$ cat config.mk
export PLATFORM = ihp-sg13g2
export DESIGN_NAME = counter_scheduler
export DESIGN_NICKNAME = d
export VERILOG_FILES = /design/src/rtl/counter_scheduler.sv
export SDC_FILE = /design/constraint.sdc
export NUM_CORES = 1
export LEC_CHECK = 0
export ABC_AREA = 1
export BUFFER_PORTS_ARGS = -buffer_cell sg13g2_buf_1
export CAP_MARGIN = 30
export CORE_AREA = 35 35 109 149
export DETAILED_ROUTE_END_ITERATION = 6
export DIE_AREA = 0 0 144 184
export PLACE_DENSITY_LB_ADDON = 0.2
export SYNTH_ARGS = -nofsm -noshare
export SYNTH_HDL_FRONTEND = slang
export SYNTH_SLANG_ARGS = --single-unit
$ cat constraint.sdc
create_clock -name clock -period 1.7 [get_ports clock]
set_clock_uncertainty 0.15 [all_clocks]
set_input_delay 0.17 -clock clock [delete_from_list [all_inputs] [get_ports clock]]
set_output_delay 0.17 -clock clock [all_outputs]
set_load 0.005 [all_outputs]
$ cat src/rtl/counter_scheduler.sv
// counter_scheduler
//
// Purpose:
//   Time-shares one Size-bit up-counter among Requesters clients. Clients
//   are served round-robin. The owner's duration is latched when the grant
//   is issued. The counter then runs from 0 up to that duration. When it
//   reaches the duration, a one-cycle done pulse goes to the owner.
//
// Optional feature macro: COUNTER_SCHEDULER_BACK2BACK_EN
//   When the macro is defined, the DONE state arbitrates by itself. The
//   finishing owner's request is masked for that one decision. If another
//   client is waiting, it is granted on the next edge with no IDLE cycle.
//   When the macro is undefined, DONE always returns to IDLE. This leaves
//   at least one all-zero grant cycle between jobs.
//
// Ports:
//   clock    : sole clock; all state updates on posedge
//   reset    : synchronous, active-low
//   req      : per-client request level; must stay high for the whole job
//   duration : packed per-client durations, client i at [i*Size +: Size]
//   grant    : one-hot owner indicator; zero when idle
//   done     : one-cycle completion pulse to the owner
//   count    : current counter value
//   owner    : index of the current or most recent owner
//   busy     : high while a job is running or completing

module counter_scheduler #(
  parameter int Size       = 5,
  parameter int Requesters = 4
) (
  input  logic                          clock,
  input  logic                          reset,
  input  logic [Requesters-1:0]         req,
  input  logic [Requesters*Size-1:0]    duration,
  output logic [Requesters-1:0]         grant,
  output logic [Requesters-1:0]         done,
  output logic [Size-1:0]               count,
  output logic [$clog2(Requesters)-1:0] owner,
  output logic                          busy
);

  localparam int IdxW = $clog2(Requesters);

  typedef enum logic [1:0] {
    ST_IDLE = 2'd0,
    ST_RUN  = 2'd1,
    ST_DONE = 2'd2
  } state_t;

  state_t          state_q, state_d;
  logic [IdxW-1:0] ptr_q, ptr_d;
  logic [IdxW-1:0] owner_q, owner_d;
  logic [Size-1:0] count_q, count_d;
  logic [Size-1:0] dur_q, dur_d;

  logic [Size-1:0]       dur_arr [Requesters];
  logic [Requesters-1:0] owner_dec;
  logic [Requesters-1:0] arb_mask;
  logic                  arb_found;
  logic [IdxW-1:0]       arb_idx;
  logic [IdxW-1:0]       cand;

  // Unpack the duration bus and decode the owner index to one-hot.
  for (genvar gi = 0; gi < Requesters; gi++) begin : g_client
    assign dur_arr[gi]   = duration[gi*Size +: Size];
    assign owner_dec[gi] = (owner_q == IdxW'(gi));
  end

  // In DONE, the finishing owner must not win straight back. In IDLE, the
  // full request vector takes part in arbitration.
`ifdef COUNTER_SCHEDULER_BACK2BACK_EN
  assign arb_mask = (state_q == ST_DONE) ? (req & ~owner_dec) : req;
`else
  assign arb_mask = req;
`endif

  // Round-robin search. It starts one past the last winner and wraps
  // modulo Requesters, which also works for non-power-of-two client counts.
  always_comb begin
    arb_found = 1'b0;
    arb_idx   = '0;
    cand      = '0;
    for (int k = 1; k <= Requesters; k++) begin
      cand = IdxW'((int'(ptr_q) + k) % Requesters);
      if (!arb_found && arb_mask[cand]) begin
        arb_found = 1'b1;
        arb_idx   = cand;
      end
    end
  end

  // Next-state logic for the FSM and the datapath.
  always_comb begin
    state_d = state_q;
    ptr_d   = ptr_q;
    owner_d = owner_q;
    count_d = count_q;
    dur_d   = dur_q;

    unique case (state_q)
      ST_IDLE: begin
        count_d = '0;
        if (arb_found) begin
          state_d = ST_RUN;
          owner_d = arb_idx;
          ptr_d   = arb_idx;
          dur_d   = dur_arr[arb_idx];
        end
      end

      ST_RUN: begin
        if (!req[owner_q]) begin
          // The owner withdrew: abort without a done pulse. The pointer
          // stays on the aborted owner, so the search resumes after it.
          state_d = ST_IDLE;
          count_d = '0;
        end else if (count_q == dur_q) begin
          state_d = ST_DONE;
        end else begin
          count_d = count_q + 1'b1;
        end
      end

      ST_DONE: begin
        state_d = ST_IDLE;
        count_d = '0;
`ifdef COUNTER_SCHEDULER_BACK2BACK_EN
        if (arb_found) begin
          state_d = ST_RUN;
          owner_d = arb_idx;
          ptr_d   = arb_idx;
          dur_d   = dur_arr[arb_idx];
        end
`endif
      end

      default: begin
        state_d = ST_IDLE;
        count_d = '0;
      end
    endcase
  end

  always_ff @(posedge clock) begin
    if (!reset) begin
      state_q <= ST_IDLE;
      ptr_q   <= IdxW'(Requesters - 1);
      owner_q <= '0;
      count_q <= '0;
      dur_q   <= '0;
    end else begin
      state_q <= state_d;
      ptr_q   <= ptr_d;
      owner_q <= owner_d;
      count_q <= count_d;
      dur_q   <= dur_d;
    end
  end

  assign busy  = (state_q != ST_IDLE);
  assign grant = busy ? owner_dec : '0;
  assign done  = (state_q == ST_DONE) ? owner_dec : '0;
  assign count = count_q;
  assign owner = owner_q;

endmodule

==> summary.md, run 1 <==
| Metric | Value |
|---|---|
| Initial Utilization | 29.4% |
| GPL Wtd Cong | 0.520 |
| Final min period | 1.55 ns |
| Residual DRC | 0 |
| Syn Area/Cell | 11.7 um2 |
| Register area share after synthesis | 32.9% |
| Status | complete, no violations |
| GRT Total Usage | 3.16% |
| Synth cell types | 23 |
| Hold Path Class | in -> reg |
| Vias/cell | 4.99 |
| Die area | 26500 um2 |
| Root Buffer | buf_4 |
| CTS H-Tree Depth | 2 |
| Remaining Overflow, GRT | 0 |
| Yosys reg bits | 16 |
| Worst-Skew Late Latency | 0.18 ns |
| I/O pin count | 42 |
| Die width | 144 um |
| Num rows | 29 |
| Vias in the first global route | 1427 |
| Slew @ Worst Pin | 0.218 ns |
| Endpoint class of the critical path | flop |
| DR WL Metal3 | 2.19 mm |
| PwrDens | 719 nW/um2 |
| Metal2 wire length | 3.74 mm |
| Fillers | 586 |
| Avg WL per Cell | 21.6 um |
| RSZ-0062 raised after global routing | no |
| Total negative slack | 0 ns |
| CTS buffer count | 5 |
| Final ANT Viol Nets | 0 |
| DP Wirelength | 5.23 mm |
| FF-to-FF Start | ptr_q[0]$_SDFFE_PN1P_ |
| Worst hold margin | 0.0767 ns |
| Port buffer count | 41 |
| Die height | 184 um |
| Worst vdd ir | 7480 uV |
| Initial antenna violation count | 0 |
| Worst Path Arrival | 1.47 ns |
| Worst R2R Path Depth | 14 |
| Max-cap viol count | 0 |
| Routed via count | 1373 |
| Ys Warns | 1 |
| TritonCTS Sinks | 16 |
| Min-delay src | reset |
| ANT cells | 0 |
| DR iter-0 viols | 27 |
| Final nets | 303 |
| DRT Pass-1 Iters | 4 |
| CTS max path bufs | 2 |
| Crit-path max FO | 8 |
| Area Overhead vs Synth | 23.2% |
| Hold Path Stages | 2 |
| Most common cell after layout, fill and taps aside | nand2_1 |
| Max-fanout violation count | 0 |
| Fmax | 645 MHz |
| Relative slew slack | 91.3% |
| Hold_buf cts | 0 |
| Gate count of the mapped netlist | 203 |
| Multi-input gate area | 1420 um2 |
| CP required | 1.62 ns |
| Core area | 8100 um2 |
| Crit path launch type | flop |
| Cell Area, Synth | 2380 um2 |
| LEAKAGE | 323 nW |
| Well-Tap Cells | 0 |
| Sequential Area | 784 um2 |
| Final wirelength | 5.95 mm |
| Final hold violation count | 0 |
| First-pass GRT wire length | 9.20 mm |
| Share of layout cells above drive strength 1 | 9.09% |
| CTS tree | done |
| # setup viols final | 0 |
| Hold Crit Endpoint | dur_q[4]$_SDFFE_PN0P_ |
| Commonest non-fill, non-tap cells in the layout | nand2_1, buf_1, nand3_1, nor3_1, nor2_1 |
| R2R Path End | dur_q[0]$_SDFFE_PN0P_ |
| Worst R2R Setup Slack | 0.15 ns |
| Fin. max-slew vios | 0 |
| Setup CP Type | reg -> reg |
| Tcrit/Tclk final | 91.2% |
| Reg clk slew, reported paths | 0.04 ns |
| Pin count of the biggest net entering global routing | 9 |
| WL Metal4 | 20 um |
how the worst max path moves through the flow:
| stage | from | to | slack [ns] | depth (start not counted) |
|---|---|---|---|---|
| after global routing | ptr_q[0]$_SDFFE_PN1P_ | dur_q[2]$_SDFFE_PN0P_ | 0.004 | 15 |
| after detailed placement | ptr_q[0]$_SDFFE_PN1P_ | dur_q[4]$_SDFFE_PN0P_ | 0.08 | 14 |
| after CTS | ptr_q[0]$_SDFFE_PN1P_ | dur_q[4]$_SDFFE_PN0P_ | 0.06 | 14 |
| final | ptr_q[0]$_SDFFE_PN1P_ | dur_q[0]$_SDFFE_PN0P_ | 0.15 | 14 |
| after floorplan | ptr_q[0]$_SDFFE_PN1P_ | dur_q[0]$_SDFFE_PN0P_ | 0.34 | 13 |
| after global placement | ptr_q[0]$_SDFFE_PN1P_ | dur_q[4]$_SDFFE_PN0P_ | 0.08 | 12 |
layer usage:
| metal | GRT usage, % | share of wire [%] | vias up |
|---|---|---|---|
| Metal5 | 0 | 0 | - |
| Metal4 | 0 | 0.34 | 0 |
| Metal3 | 4.09 | 37 | 9 |
| Metal2 | 9.18 | 63 | 568 |
| Metal1 | - | - | 796 |
final cells by class:
| class | count | share of cell area, % |
|---|---|---|
| inverters | 20 | 4.02 |
| flip-flops and latches | 16 | 26.7 |
| tie cells | 16 | 3.96 |
| repair buffers | 54 | 14.5 |
| multi-input cells | 164 | 48.4 |
| clock buffers | 5 | 2.47 |
where the power goes:
| group | internal (W) | switching, W |
|---|---|---|
| registers | 0.000646 | 0.0000605 |
| logic | 0.000474 | 0.000739 |
| clock network | 0.000108 | 0.0000838 |
sequential cells by signal (all words and copies together) (netlist names):
register  flops
count         5
dur_q         5
owner         2
state_q       2
ptr_q         2
cell usage after synthesis:
| master | instances | area, um2 |
|---|---|---|
| nand2_1 | 60 | 435 |
| nand3_1 | 23 | 209 |
| nor3_1 | 19 | 172 |
| nor2_1 | 18 | 131 |
| inv_1 | 17 | 92.5 |
| dfrbpq_1 | 16 | 784 |
| a21oi_1 | 10 | 90.7 |
| nand2_2 | 9 | 98.0 |
| nor2b_1 | 8 | 72.6 |
| xnor2_1 | 4 | 58.1 |
| nor2_2 | 3 | 32.7 |
| xor2_1 | 3 | 43.5 |
| inv_2 | 2 | 14.5 |
| o21ai_1 | 2 | 18.1 |
| a21o_1 | 1 | 12.7 |
| and2_1 | 1 | 9.07 |
| buf_16 | 1 | 45.4 |
| buf_4 | 1 | 14.5 |
| inv_4 | 1 | 10.9 |
| nand2b_1 | 1 | 9.07 |
| nand4_1 | 1 | 10.9 |
| nor4_1 | 1 | 10.9 |
| tiehi | 1 | 7.26 |
cell families after synthesis:
logic type	synth area share [%]
XOR/XNOR	4.27
AO/OA/AOI/OAI	5.10
AND/OR/NAND/NOR	50.0
flip-flops	32.9
other	0.305
buffers and inverters	7.46
timing repair:
item,CTS,global route
gates resized for setup,0,1
setup endpoints to repair,0,5
setup buffers,0,2
worst max-delay path, cell delays in order, from the launching register on:
cell and delay (ns):
dfrbpq_1 0.23, buf_8 0.11, inv_4 0.04, nand2_1 0.05, nand2_2 0.05, nor2_1 0.08
nor2_2 0.05, nand3_1 0.05, nand2_1 0.07, nand2_1 0.07, nand2_1 0.11, nor2_2 0.14
nand2_1 0.09, nor2b_1 0.08, nor2b_1 0.04
metrics by stage:
stage	utilization [%]	power (W)	instances	worst slack, ns	cell area [um2]
after floorplan	-	0.00159	218	0.342	2490
after global placement	34.9	0.00190	268	0.0843	2830
after detailed placement	34.9	0.00190	268	0.0801	2830
after CTS	35.8	0.00210	273	0.0639	2900
after global routing	36.2	0.00231	275	0.00405	2940
final	36.2	0.00211	275	0.149	2940
No activity file was read; power rests on OpenSTA's default activity.
==> run 2: changes to the inputs <==
--- a/config.mk
+++ b/config.mk
@@ -5,12 +5,11 @@
 export SDC_FILE = /design/constraint.sdc
 export NUM_CORES = 1
 export LEC_CHECK = 0
-export ABC_AREA = 1
 export BUFFER_PORTS_ARGS = -buffer_cell sg13g2_buf_1
 export CAP_MARGIN = 30
-export CORE_AREA = 35 35 109 149
+export CORE_AREA = 35 35 101 136
 export DETAILED_ROUTE_END_ITERATION = 6
-export DIE_AREA = 0 0 144 184
+export DIE_AREA = 0 0 136 171
 export PLACE_DENSITY_LB_ADDON = 0.2
 export SYNTH_ARGS = -nofsm -noshare
 export SYNTH_HDL_FRONTEND = slang
==> run 2 against run 1 <==
Global-route usage is 0.32 points lower; die area fell by 12%; sequential power fell by 12%; non-clock buffer count is 12 lower; via count down 33%; register-to-register slack better by 0.28 ns; combinational power is 75% lower; clock power about the same; design area decreased by 21%; area after synthesis is 22% lower; largest power group is now registers; highest routed layer is now Metal3.
==> summary.md, run 2 <==
| Metric | Value |
|---|---|
| Status | complete, no violations |
| Remaining Overflow, GRT | 0 (unchanged) |
| Worst-Skew Late Latency | 0.18 ns (about the same) |
| Synth cell types | 25 (+8.7%) |
| CTS buffer count | 5 (unchanged) |
| Yosys reg bits | 16 (unchanged) |
| Synth top area share | 42.3% (+9.4 points) |
| CP required | 1.60 ns (-0.02 ns) |
| Port buffer count | 41 (unchanged) |
| Dpl cell area | 2250 um2 (-20%) |
| WL Metal4 | 0 um (-100%) |
| First-pass GRT wire length | 6.81 mm (-26%) |
| Crit path launch type | flop |
| Avg WL per Cell | 25.3 um (+17%) |
| Routed via count | 921 (-33%) |
| RSZ-0062 raised after global routing | no |
| Slew @ Worst Pin | 0.359 ns (+0.141 ns) |
| Gate count of the mapped netlist | 120 (-41%) |
| Syn Area/Cell | 15.4 um2 (+32%) |
| Final ANT Viol Nets | 0 (unchanged) |
| Switching fraction of total power | 24.3% (-18 points) |
| Vias in the first global route | 1000 (-30%) |
| DR iter-0 viols | 37 (+37%) |
| Min-delay src | reset |
| Most common cell after layout, fill and taps aside | buf_1 |
| Final min period | 1.27 ns (-0.277 ns) |
| PostCTS Resize Cnt | 0 (unchanged) |
| Synth area leaders | dfrbpq_1, mux2_1, nor2_1 |
| Cell Int Power | 0.000848 W (-31%) |
| Relative slew slack | 85.7% (-5.6 points) |
| Die area | 23300 um2 (-12%) |
| DR WL Metal3 | 1.99 mm (-9.1%) |
| GRT Total Usage | 2.84% (-0.32 points) |
| Switching pwr | 0.000272 W (-69%) |
| Top Layer Used | Metal3 |
| Worst Path Arrival | 1.18 ns (-0.29 ns) |
| Max-cap viol count | 0 (unchanged) |
| Worst R2R Path Depth | 7 (-7) |
| Core area | 6210 um2 (-23%) |
| Worst vdd ir | 1930 uV (-74%) |
| Worst R2R Setup Slack | 0.43 ns (+0.28 ns) |
| Commonest non-fill, non-tap cells in the layout | buf_1, nor2_1, dfrbpq_1, tiehi, mux2_1 |
| Endpoint class of the critical path | flop |
| Root Buffer | buf_4 |
| Post-synth top flop | dfrbpq_1 |
| Metal2 wire length | 2.57 mm (-31%) |
| Crit-path max FO | 6 (-2) |
| Die height | 171 um (-7.1%) |
| GPL Wtd Cong | 0.552 (+6.3%) |
| Fmax | 785 MHz (+22%) |
| Max-fanout violation count | 0 (unchanged) |
| FF-to-FF Start | ptr_q[0]$_SDFFE_PN1P_ |
| Cell Area, Synth | 1850 um2 (-22%) |
| DP Wirelength | 4.03 mm (-23%) |
| Final hold violation count | 0 (unchanged) |
| Top cell type by total area after synthesis | dfrbpq_1 |
| Ys Warns | 1 (unchanged) |
| Area Overhead vs Synth | 25.5% |
| CTS H-Tree Depth | 2 (unchanged) |
| Most instantiated cells after synthesis | nor2_1, dfrbpq_1, mux2_1, nand2_1 |
| CTS max path bufs | 2 (unchanged) |
| Tcrit/Tclk final | 74.9% (-16 points) |
| Die width | 136 um (-5.6%) |
| LEAKAGE | 249 nW (-23%) |
| Hold Crit Endpoint | owner[0]$_SDFFE_PN0P_ |
| TritonCTS Sinks | 16 (unchanged) |
| Clk network pwr share | 17.1% (+8.0 points) |
| Hold Path Class | in -> reg |
| Total negative slack | 0 ns (unchanged) |
| Share of layout cells above drive strength 1 | 4.44% (-4.6 points) |
| Well-Tap Cells | 0 (unchanged) |
| Vias/cell | 5.12 (+2.5%) |
| Residual DRC | 0 (unchanged) |
| Setup CP Type | reg -> reg |
| Count leader, synth | nor2_1 |
| CP max-delay cell | or3_1 |
| Post-CTS setup buffer count | 0 (unchanged) |
| Final wirelength | 4.56 mm (-23%) |
| Hold_buf cts | 0 (unchanged) |
| ANT cells | 0 (unchanged) |
| Initial Utilization | 29.8% (+0.41 points) |
| I/O pin count | 42 (unchanged) |
| Num rows | 25 (-14%) |
| Hold Path Stages | 3 (+1) |
| R2R Path End | dur_q[1]$_SDFFE_PN0P_ |
| Register area share after synthesis | 42.3% (+9.4 points) |
| Flop pwr share | 55.8% (+22 points) |
| Combinational power share | 27.1% (-30 points) |
| CTS tree | done |
| Layout Cell Area excl Fill | 2320 um2 (-21%) |
| Reg clk slew, reported paths | 0.03 ns (about the same) |
| Fin. max-slew vios | 0 (unchanged) |
| Final nets | 208 (-31%) |
| Initial antenna violation count | 0 (unchanged) |
| # setup viols final | 0 (unchanged) |
| PwrDens | 482 nW/um2 (-33%) |
| DRT Pass-1 Iters | 2 (-2) |
| Pin count of the biggest net entering global routing | 9 (unchanged) |
| Worst path cell trace | nand2b_1, a21oi_1, or3_1, buf_4, mux2_1, nor2_1, nor3_1 |
| Crit-path max cell delay | 0.26 ns (+0.03 ns) |
-- run 2: cell count changes after synthesis, sizes merged, moves of 3 or more --
| cell | previous run | this run |
|---|---|---|
| nand2 | 69 | 9 |
| nand2b | 1 | 9 |
| a22oi | 0 | 3 |
| nor2b | 8 | 4 |
| mux2 | 0 | 10 |
| o21ai | 2 | 7 |
| nand3 | 23 | 1 |
| nor3 | 19 | 7 |
| inv | 20 | 4 |
| xor2 | 3 | 7 |
-- run 2: power by group through the flow --
stage               registers, W  logic (W)  clock network (W)
detailed placement      0.000632   0.000309                  0
global route            0.000632   0.000340           0.000214
floorplan               0.000622   0.000229                  0
global placement        0.000631   0.000304                  0
CTS                     0.000626   0.000310           0.000200
finish                  0.000625   0.000304           0.000191
-- run 2: area by class of cell --
| type | count | area (um2) |
|---|---|---|
| Timing Repair Buffer | 42 | 312 |
| Fill cell | 415 | 3890 |
| Sequential cell | 16 | 784 |
| Multi-Input combinational cell | 97 | 1020 |
| Tie cell | 16 | 116 |
| Clock buffer | 5 | 72.6 |
| Inverter | 4 | 21.8 |
-- run 2: stage by stage --
stage | power [W] | instances | worst slack (ns) | utilization [%] | hold slack (ns)
CTS | 0.00114 | 180 | 0.402 | 37.4 | 0.0832
detailed placement | 0.000940 | 175 | 0.326 | 36.2 | 0.203
global placement | 0.000934 | 175 | 0.355 | 36.2 | 0.194
finish | 0.00112 | 180 | 0.426 | 37.4 | 0.0848
global route | 0.00119 | 180 | 0.303 | 37.4 | 0.0929
floorplan | 0.000851 | 135 | 0.545 | - | 0.0854
-- run 2: critical path: cells and delay by family (launching register included) --
family	cells	cell delay (ns)
compound gates	1	0.06
buf+inv	1	0.14
flops	1	0.19
mux	1	0.14
simple gates	4	0.48
-- run 2: cell families after synthesis --
family	synth area share [%]
and+or+nand+nor	26.2
AOI/OAI and AO/OA	9.10
DFF	42.3
muxes	11.9
xor gates and xnor gates	7.84
buffers and inverters	2.35
other	0.392
-- run 2: worst max-delay path by stage --
stage	slack [ns]	cells past startpoint	end	startpoint
global route	0.30	3	state_q[0]$_SDFFE_PN0P_	owner[0]$_SDFFE_PN0P_
detailed placement	0.33	8	dur_q[0]$_SDFFE_PN0P_	req[1]
finish	0.43	7	dur_q[1]$_SDFFE_PN0P_	ptr_q[0]$_SDFFE_PN1P_
global placement	0.36	8	dur_q[0]$_SDFFE_PN0P_	req[1]
CTS	0.40	3	state_q[0]$_SDFFE_PN0P_	owner[0]$_SDFFE_PN0P_
floorplan	0.54	6	count[1]$_SDFFE_PN0N_	count[0]$_SDFFE_PN0N_
-- run 2: per-layer routing --
metal,track usage [%],up-vias
Metal3,4.55,0
Metal1,-,525
Metal4,0,0
Metal2,7.03,396
Metal5,0,-
